## src/rtl/ctrl_pkg.sv

```systemverilog
// Shared encodings for the multicycle control FSM: states, opcodes, mux codes, trap causes
// and the control-word layout driven onto the datapath.
package ctrl_pkg;

  localparam logic [3:0] StIf      = 4'd0;
  localparam logic [3:0] StRf      = 4'd1;
  localparam logic [3:0] StImm2    = 4'd2;
  localparam logic [3:0] StAluR3   = 4'd3;
  localparam logic [3:0] StAluRi3  = 4'd4;
  localparam logic [3:0] StAlu4    = 4'd5;
  localparam logic [3:0] StBranch3 = 4'd6;
  localparam logic [3:0] StMemRef3 = 4'd7;
  localparam logic [3:0] StLoad4   = 4'd8;
  localparam logic [3:0] StStore4  = 4'd9;
  localparam logic [3:0] StLoad5   = 4'd10;
  localparam logic [3:0] StJump3   = 4'd11;
  localparam logic [3:0] StTrap    = 4'd12;

  localparam int unsigned OpAdd  = 'h00;
  localparam int unsigned OpJump = 'h02;
  localparam int unsigned OpBeq  = 'h04;
  localparam int unsigned OpAddi = 'h08;
  localparam int unsigned OpLdi  = 'h0F;
  localparam int unsigned OpLd   = 'h23;
  localparam int unsigned OpStr  = 'h2B;

  localparam logic [1:0] AluAdd   = 2'b00;
  localparam logic [1:0] AluSub   = 2'b01;
  localparam logic [1:0] AluFunct = 2'b10;
  localparam logic [1:0] AluImm   = 2'b11;

  localparam logic [1:0] SrcBReg    = 2'b00;
  localparam logic [1:0] SrcBFour   = 2'b01;
  localparam logic [1:0] SrcBImm    = 2'b10;
  localparam logic [1:0] SrcBBranch = 2'b11;

  localparam logic [1:0] PcAlu    = 2'b00;
  localparam logic [1:0] PcAluOut = 2'b01;
  localparam logic [1:0] PcJump   = 2'b10;

  localparam logic [1:0] M2rAlu = 2'b00;
  localparam logic [1:0] M2rMem = 2'b01;
  localparam logic [1:0] M2rImm = 2'b10;

  localparam logic [1:0] CauseNone    = 2'd0;
  localparam logic [1:0] CauseIllegal = 2'd1;
  localparam logic [1:0] CauseTimeout = 2'd2;

  typedef struct packed {
    logic       pc_write;
    logic       pc_write_cond;
    logic       ir_write;
    logic       reg_write;
    logic       mem_read;
    logic       mem_write;
    logic       i_or_d;
    logic       reg_dst;
    logic       alu_src_a;
    logic       imm_inject;
    logic [1:0] alu_src_b;
    logic [1:0] alu_op;
    logic [1:0] pc_source;
    logic [1:0] mem_to_reg;
  } ctrl_word_t;

  // Wait counter must hold values up to the timeout itself; a disabled watchdog still needs 1 bit.
  function automatic int unsigned wait_cnt_w(int unsigned timeout);
    return (timeout == 0) ? 1 : $clog2(timeout + 1);
  endfunction

endpackage

```

## src/rtl/control_word_decode.sv

```systemverilog
// Combinational per-state control word; IF is the only state whose word depends on mem_ready.
module control_word_decode
  import ctrl_pkg::*;
#(
  parameter int unsigned OPCODE_W = 6
) (
  input  logic [3:0]          state,
  input  logic [OPCODE_W-1:0] opcode,
  input  logic                mem_ready,
  output ctrl_word_t          cw
);

  always_comb begin
    cw = '0;
    case (state)
      StIf: begin
        cw.mem_read  = 1'b1;
        cw.alu_src_b = SrcBFour;
        cw.alu_op    = AluAdd;
        cw.pc_source = PcAlu;
        cw.ir_write  = mem_ready;
        cw.pc_write  = mem_ready;
      end
      StRf: begin
        cw.alu_src_b = SrcBBranch;
        cw.alu_op    = AluAdd;
      end
      StImm2: begin
        cw.imm_inject = 1'b1;
        cw.reg_write  = 1'b1;
        cw.mem_to_reg = M2rImm;
      end
      StAluR3: begin
        cw.alu_src_a = 1'b1;
        cw.alu_src_b = SrcBReg;
        cw.alu_op    = AluFunct;
      end
      StAluRi3: begin
        cw.alu_src_a = 1'b1;
        cw.alu_src_b = SrcBImm;
        cw.alu_op    = AluImm;
      end
      StAlu4: begin
        cw.reg_write  = 1'b1;
        cw.mem_to_reg = M2rAlu;
        cw.reg_dst    = (opcode == OPCODE_W'(OpAdd));
      end
      StBranch3: begin
        cw.alu_src_a     = 1'b1;
        cw.alu_src_b     = SrcBReg;
        cw.alu_op        = AluSub;
        cw.pc_write_cond = 1'b1;
        cw.pc_source     = PcAluOut;
      end
      StMemRef3: begin
        cw.alu_src_a = 1'b1;
        cw.alu_src_b = SrcBImm;
        cw.alu_op    = AluAdd;
      end
      StLoad4: begin
        cw.mem_read = 1'b1;
        cw.i_or_d   = 1'b1;
      end
      StStore4: begin
        cw.mem_write = 1'b1;
        cw.i_or_d    = 1'b1;
      end
      StLoad5: begin
        cw.reg_write  = 1'b1;
        cw.mem_to_reg = M2rMem;
      end
      StJump3: begin
        cw.pc_write  = 1'b1;
        cw.pc_source = PcJump;
      end
      default: cw = '0;
    endcase
  end

endmodule

```

## src/rtl/multicycle_control_fsm.sv

```systemverilog
// Multicycle CPU control: state register, next-state logic, memory watchdog, stall gating
// and retired-instruction accounting around the combinational control-word decoder.
module multicycle_control_fsm
  import ctrl_pkg::*;
#(
  parameter int unsigned OPCODE_W     = 6,
  parameter int unsigned MEM_TIMEOUT  = 16,
  parameter int unsigned RETIRE_CNT_W = 32
) (
  input  logic                    clk,
  input  logic                    rst_n,
  input  logic [OPCODE_W-1:0]     opcode,
  input  logic                    mem_ready,
  input  logic                    stall,
  output logic [3:0]              state,
  output logic                    pc_write,
  output logic                    pc_write_cond,
  output logic                    ir_write,
  output logic                    reg_write,
  output logic                    mem_read,
  output logic                    mem_write,
  output logic                    i_or_d,
  output logic                    reg_dst,
  output logic                    alu_src_a,
  output logic                    imm_inject,
  output logic [1:0]              alu_src_b,
  output logic [1:0]              alu_op,
  output logic [1:0]              pc_source,
  output logic [1:0]              mem_to_reg,
  output logic                    trap,
  output logic [1:0]              trap_cause,
  output logic                    retire,
  output logic [RETIRE_CNT_W-1:0] retire_count
);

  localparam int unsigned CntW = wait_cnt_w(MEM_TIMEOUT);

  logic [3:0]              state_q, state_d, nxt;
  logic [CntW-1:0]         wait_q, wait_d;
  logic [1:0]              cause_q, cause_d, nxt_cause;
  logic                    retire_q, retire_d;
  logic [RETIRE_CNT_W-1:0] count_q, count_d;
  logic                    mem_wait, timeout, hold, ends_instr;
  ctrl_word_t              cw;

  always_comb begin
    nxt       = state_q;
    nxt_cause = cause_q;
    mem_wait  = 1'b0;
    case (state_q)
      StIf:     if (mem_ready) nxt = StRf; else mem_wait = 1'b1;
      StRf: begin
        if      (opcode == OPCODE_W'(OpLdi))  nxt = StImm2;
        else if (opcode == OPCODE_W'(OpAdd))  nxt = StAluR3;
        else if (opcode == OPCODE_W'(OpAddi)) nxt = StAluRi3;
        else if (opcode == OPCODE_W'(OpBeq))  nxt = StBranch3;
        else if (opcode == OPCODE_W'(OpLd) || opcode == OPCODE_W'(OpStr)) nxt = StMemRef3;
        else if (opcode == OPCODE_W'(OpJump)) nxt = StJump3;
        else begin
          nxt       = StTrap;
          nxt_cause = CauseIllegal;
        end
      end
      StAluR3, StAluRi3: nxt = StAlu4;
      StMemRef3: nxt = (opcode == OPCODE_W'(OpLd)) ? StLoad4 : StStore4;
      StLoad4:   if (mem_ready) nxt = StLoad5; else mem_wait = 1'b1;
      StStore4:  if (mem_ready) nxt = StIf;    else mem_wait = 1'b1;
      StImm2, StAlu4, StBranch3, StLoad5, StJump3: nxt = StIf;
      StTrap:    nxt = StTrap;
      default:   nxt = StTrap;
    endcase

    timeout = (MEM_TIMEOUT != 0) && mem_wait && (wait_q == CntW'(MEM_TIMEOUT));
    if (timeout) begin
      nxt       = StTrap;
      nxt_cause = CauseTimeout;
    end
  end

  // Only these states complete an instruction; trap entry never counts as a retire.
  assign ends_instr = (state_q == StImm2) || (state_q == StAlu4) || (state_q == StBranch3) ||
                      (state_q == StLoad5) || (state_q == StJump3) || (state_q == StStore4);

  always_comb begin
    state_d  = stall ? state_q : nxt;
    cause_d  = stall ? cause_q : nxt_cause;
    retire_d = !stall && (nxt == StIf) && ends_instr;
    count_d  = count_q + RETIRE_CNT_W'(retire_d);
    if (stall)               wait_d = wait_q;
    else if (nxt != state_q) wait_d = '0;
    else if (mem_wait)       wait_d = wait_q + CntW'(1);
    else                     wait_d = wait_q;
  end

  always_ff @(posedge clk or negedge rst_n) begin
    if (!rst_n) begin
      state_q  <= StIf;
      wait_q   <= '0;
      cause_q  <= CauseNone;
      retire_q <= 1'b0;
      count_q  <= '0;
    end else begin
      state_q  <= state_d;
      wait_q   <= wait_d;
      cause_q  <= cause_d;
      retire_q <= retire_d;
      count_q  <= count_d;
    end
  end

  control_word_decode #(
    .OPCODE_W(OPCODE_W)
  ) u_decode (
    .state    (state_q),
    .opcode   (opcode),
    .mem_ready(mem_ready),
    .cw       (cw)
  );

  // Write enables are suppressed during reset and stall; read-side controls pass through.
  assign hold          = stall | ~rst_n;
  assign pc_write      = cw.pc_write & ~hold;
  assign pc_write_cond = cw.pc_write_cond & ~hold;
  assign ir_write      = cw.ir_write & ~hold;
  assign reg_write     = cw.reg_write & ~hold;
  assign mem_write     = cw.mem_write & ~hold;
  assign mem_read      = cw.mem_read;
  assign i_or_d        = cw.i_or_d;
  assign reg_dst       = cw.reg_dst;
  assign alu_src_a     = cw.alu_src_a;
  assign imm_inject    = cw.imm_inject;
  assign alu_src_b     = cw.alu_src_b;
  assign alu_op        = cw.alu_op;
  assign pc_source     = cw.pc_source;
  assign mem_to_reg    = cw.mem_to_reg;

  assign state        = state_q;
  assign trap         = (state_q == StTrap);
  assign trap_cause   = cause_q;
  assign retire       = retire_q;
  assign retire_count = count_q;

endmodule

```

## config.mk

```make
export PLATFORM = asap7
export DESIGN_NAME = multicycle_control_fsm
export DESIGN_NICKNAME = d
export VERILOG_FILES = /design/src/rtl/ctrl_pkg.sv /design/src/rtl/control_word_decode.sv /design/src/rtl/multicycle_control_fsm.sv
export SDC_FILE = /design/constraint.sdc
export NUM_CORES = 1
export LEC_CHECK = 0
export ABC_AREA = 1
export BUFFER_PORTS_ARGS = -buffer_cell BUFx2_ASAP7_75t_R
export CAP_MARGIN = 30
export CORE_MARGIN = 1.5
export CORE_UTILIZATION = 59
export CORNER = BC
export CTS_BUF_LIST = BUFx8_ASAP7_75t_R
export CTS_CLUSTER_SIZE = 40
export DETAILED_ROUTE_END_ITERATION = 10
export PLACE_DENSITY = 0.94
export SYNTH_ARGS = -nofsm -noshare
export SYNTH_HDL_FRONTEND = slang
export SYNTH_HIERARCHICAL = 1
export SYNTH_MINIMUM_KEEP_SIZE = 0
export SYNTH_SLANG_ARGS = --single-unit
```

## constraint.sdc

```tcl
# times in ps, capacitances in fF
create_clock -name clk -period 270 [get_ports clk]
set_clock_uncertainty 5 [all_clocks]
set_input_delay 40.5 -clock clk [delete_from_list [all_inputs] [get_ports clk]]
set_output_delay 40.5 -clock clk [all_outputs]
set_load 0.5 [all_outputs]
```

* Word level (Yosys, flattened, before mapping)
Index checks and enable logic that the tools add are counted.
** Cells by class
- Equality and inequality tests :: 26
- Bitwise logic cells :: 9
- Multiplexer cells :: 37
- Add/sub/neg operators :: 2
- Reduce and logical (&&, ||, !) cells :: 24
** Operators by type and width (count)
- two-way mux 4 bit :: 9
- adder 32 x 1 -> 32 bit :: 1
- one-hot mux 4 bit (7 select lines) :: 1
- one-hot mux 4 bit (6 select lines) :: 1
- == test 4 bit, second input constant :: 5
- == test 4 x 3 -> 1 bit, second input constant :: 4
- two-way mux 2 bit :: 8
- == test 6 x 4 -> 1 bit, second input constant :: 2
- == test 6 bit, second input constant :: 2
- two-way mux 1 bit :: 12
- inequality test 2 bit, second input constant :: 6
- two-way mux 5 bit :: 2
- == test 4 x 2 -> 1 bit, second input constant :: 2
- logical NOT 4 bit :: 2
- one-hot mux 2 bit (2 select lines) :: 2
- AND reduction 8 bit :: 1
- == test 6 x 2 -> 1 bit, second input constant :: 1
- == test 6 x 3 -> 1 bit, second input constant :: 1
- logical NOT 6 bit :: 1
- logical OR 1 bit :: 6
- OR reduction 2 bit :: 3
- OR reduction 3 bit :: 2
- adder 5 x 1 -> 5 bit, second input constant :: 1
- AND 1 bit :: 5
- other kinds (13) :: 18
** Word-level totals
- Register bits :: 44
- Output and inout port bits :: 58
- Logic and storage cells :: 103
- Input port bits :: 10

* Longest topological paths before layout
- Depth after elaboration :: 13
- Mapped depth :: 13
- Depth with buffers taken out :: 12

* By module
Netlist, hierarchy kept.
** By module, submodules not included
- multicycle_control_fsm :: times used 1, cells an instance 362, area an instance 49.470 µm², seq. area each 16.680 µm²
- control_word_decode :: times used 1, cells an instance 43, area an instance 3.937 µm², seq. area each 0.000 µm²

* Least setup slack after synthesis
Ideal clock, no wire load.
- Kind :: reg2reg
- Start point :: reg state_q[3], in the netlist state[3]
- End point :: reg count_q[27], in the netlist retire_count[27]
- Setup slack :: 23.0 ps
- Stages on the path, launching flop included :: 13
- Data required time :: 250.3 ps
- Library setup time :: 14.7 ps
- Arrival time :: 227.3 ps
- Path buffers :: 1
- Period minus slack after synthesis :: 247.0 ps
- Cells stage by stage :: DFFASRHQNx1 -> BUFx6f -> INVx8 -> NAND2x2 -> NOR2x1 -> NOR2x1 -> NAND2x1 -> NOR2x2 -> NAND3x2 -> NOR3x2 -> NAND2x1 -> NOR2x1 -> XOR2x2
** On the way
- Longest elaborated chain between the ends :: 9
- Elaborated cells on any way between the ends :: 31
- Classes of those cells :: 1 x add/sub; 11 x eq/ne; 6 x mux; 13 x reduce/logical
** RTL lines
- start, declared :: RTL line multicycle_control_fsm.sv:38 : logic [3:0] state_q, state_d, nxt;
- start signal, assigned :: RTL line multicycle_control_fsm.sv:97 : state_q <= StIf;
- start signal, assigned :: RTL line multicycle_control_fsm.sv:103 : state_q <= state_d;
- parallel branches: the longest is 7 deep, another holds one-hot mux 4 bit (7 select lines)
- logical AND 1 bit (*) :: RTL line multicycle_control_fsm.sv:87 : retire_d = !stall && (nxt == StIf) && ends_instr;
- adder 32 x 1 -> 32 bit (*) :: RTL line multicycle_control_fsm.sv:88 : count_d = count_q + RETIRE_CNT_W'(retire_d);
- via count_d[27] :: RTL line multicycle_control_fsm.sv:42 : logic [RETIRE_CNT_W-1:0] count_q, count_d;
- end signal, assigned :: RTL line multicycle_control_fsm.sv:107 : count_q <= count_d;
- end, declared :: RTL line multicycle_control_fsm.sv:42
Mark *: on every way through the listed nets, which the timed path passes.
A chain may end at the register's enable or synchronous reset.

* Final worst setup path
- Start point :: reg state_q[1], in the netlist state[1]
- End point :: reg count_q[15], in the netlist retire_count[15]
Same word-level chain as after synthesis.

==> flow_summary.toml <==
[finish]
layout-drive-gt1-share = 0.359
multi_input_area_um2 = 32.0
diodes = 0
final_util = 0.748
nFillCells = 374
area_delta_synth_final_pct = 21.4
regArea_um2 = 16.7
nets = 547

[pwr]
ir_worst_vdd_mv = 5.64
switching_share = 0.466
leakage_nw = 37.4
power.density_nw_per_um2 = 17600
p_clk_frac = 0.146
comb_power_share = 0.622
internal-power_mw = 0.609
power.switching_mw = 0.531
p_seq_frac = 0.232

[worst_setup_path]
worstPathRequired_ps = 288
crit_fanout = 8
startpoint = "state[1]$_DFFE_PN0N_"
crit_path_end_kind = "flop"
r2r-start = "state[1]$_DFFE_PN0N_"
cp.arrival_ps = 283
startpoint_type = "flop"
crit_type = "flop to flop"

[floorplan]
die-width_um = 12.5
io-pin-count = 68
dieArea_um2 = 157
rows = 34
die_h_um = 12.5
initial_core_util = 0.616
core_area_um2 = 86.8

[clocking]
cts_buffers = 5
cts.sinks = 44
cts-root-buf = "BUFx8"
cts.clk_slew.worst_paths_ps = 12
clkLatencyLatePin_ps = 37
cts_max_level = 2
clock_path_buffers = 2
cts_tree = "done"

[synthesis]
ys_types = 37
ys_ff_latch = 44
avgSynthCellArea_um2 = 0.132
synthArstFlopShare = 1.00
synthCells = 405
synthTopCellsByArea = "DFFASRHQNx1 31%, XOR2x2 7.8%, NOR2x1 7.5%, NAND2x1 7.0%, AND3x1 5.9%"
yosysTopAreaCell = "DFFASRHQNx1"
synth_top_area_share = 0.312
syn-cell-area_um2 = 53.4
yosys_warnings = 33
seq_area_frac_synth = 0.312
ys.flop_type = "DFFASRHQNx1"

[route]
detail_route.iter0.violations = 147
drt-total-wl_um = 1100
drcViolationCount = 0
via_per_inst = 6.55
routedWlPerCell_um = 1.82
vias = 3960
firstDrtPassIters = 6
antenna_left = 0

[timing]
whs_ps = 6.45
hold_viol = 0
finalSetupViolCount = 0
max_freq_mhz = 3780
final.setup.tns_ps = 0
finalCriticalPeriod_ps = 265
drv_slew = 0
period_share = 0.980
tightest_slew_ps = 107
max_slew_margin = 0.667
fin_ws_ps = 5.35

[placed_design]
io_buffers = 67
gp_congestion = 0.572
place_worst_setup_slack_ps = 5.61
hpwlAfterDp_um = 883

[status]
status = "finished clean"

[run]
cap_violations = 0

[worst_hold_path]
holdCritPathClass = "primary input to asynchronous set/reset pin"

[global_route]
grt_pass1_wl_um = 1700
grt_max_degree = 42
track_usage = 0.0838
first_global_vias = 3478
grt_remaining_overflow = 0
[path summary, 6_finish.rpt]
check,to,slack (ps),cells after the start
min in group clk,state[2]$_DFFE_PN0N_,23,2
setup / recovery,retire_count[15]$_DFF_PN0_,5,13
max in group asynchronous,retire_count[15]$_DFF_PN0_,187,3
hold reg to reg,trap_cause[0]$_DFFE_PN0P_,43,2
setup reg to reg,retire_count[15]$_DFF_PN0_,5,13
hold / removal,retire_count[31]$_DFF_PN0_,6,2
[sequential cells by signal, indices dropped and copies added, names as in the netlist]
name,cells
trap_cause,2
state,4
wait_q,5
retire,1
retire_count,32
[kinds of logic after synthesis]
| kind of cell | Yosys count | share of synthesized area |
|---|---|---|
| xor+xnor | 31 | 0.0939 |
| other cells | 1 | 0.000819 |
| buf+inv | 85 | 0.0915 |
| compound gates | 39 | 0.0841 |
| simple gates | 205 | 0.417 |
| flops | 44 | 0.312 |
[cell usage in the layout (no fill, tap or decap), types with 4 or more instances in the layout]
cell	count
AND2x2	15
AND3x1	36
AND4x1	6
AND5x1	4
AO21x1	6
AOI21x1	13
BUFx2	68
BUFx3	18
BUFx6f	6
BUFx8	5
DFFASRHQNx1	44
INVx1	61
INVx2	9
NAND2x1	40
NAND2x2	12
NAND3x1	9
NAND3x2	4
NOR2x1	45
NOR2x2	13
NOR3x1	10
OAI21x1	13
OR4x1	4
TIEHIx1	44
XOR2x2	26
[cell usage after synthesis (all sizes together) (2+ instances only)]
cell and instances:
AND2 15, AND3 36, AND4 7, AND5 4, AO21 6, AOI21 13
BUF 11, DFFASRHQN 44, INV 74, NAND2 52, NAND3 13, NOR2 58
NOR3 13, OA21 2, OAI21 13, OAI22 3, OR2 2, OR4 4
XNOR2 2, XOR2 29
[power by group through the flow]
stage          sequential (mW)  combinational (mW)  clock (mW)
2_1_floorplan            0.255               0.554           0
3_3_place_gp             0.268               0.645           0
3_5_place_dp             0.269               0.655           0
4_1_cts                  0.265               0.658       0.166
5_1_grt                  0.267               0.740       0.173
6_report                 0.265               0.709       0.166
[final cells by class]
type                            instances  area share
Tap cell                               68      0.0306
Sequential cell                        44       0.257
Multi-Input combinational cell        275       0.494
Timing Repair Buffer                   93       0.116
Tie cell                               44      0.0297
Inverter                               74      0.0576
Clock inverter                          2     0.00157
Clock buffer                            5      0.0135
[stage by stage]
step / power (mW) / instance area, um^2 / std cells
after floorplan: 0.809 / 55.3 / 448
after global placement: 0.913 / 62.0 / 581
after detailed placement: 0.924 / 62.0 / 581
after CTS: 1.09 / 63.0 / 589
after global routing: 1.18 / 64.9 / 605
final: 1.14 / 64.9 / 605
[metal layers]
layer  track usage  vias up  routed length, um
M1               -     1482                  -
M2           0.193     2142                371
M3           0.172      282                567
M4          0.0228       54                126
M5          0.0192        0                 40
M6               0        0                  0
M7               0        -                  0
[repair_timing]
action,CTS,global route
endpoints found under the setup margin,0,8
setup buffers,0,16
gates resized for setup,0,6
endpoints found under the hold margin,3,0
hold buffers,1,0
[worst max-delay path, stage by stage, from the launching register on]
cell and delay (ps):
DFFASRHQNx1 42, BUFx6f 20, NOR2x1 11, INVx2 12, NOR2x2 11, NOR2x1 9, NAND2x1 14, NOR2x2 11
NAND3x2 25, NOR3x2 24, BUFx6f 19, NAND2x2 8, NOR2x1 10, XOR2x2 24
(Power assumes the default switching activity.)
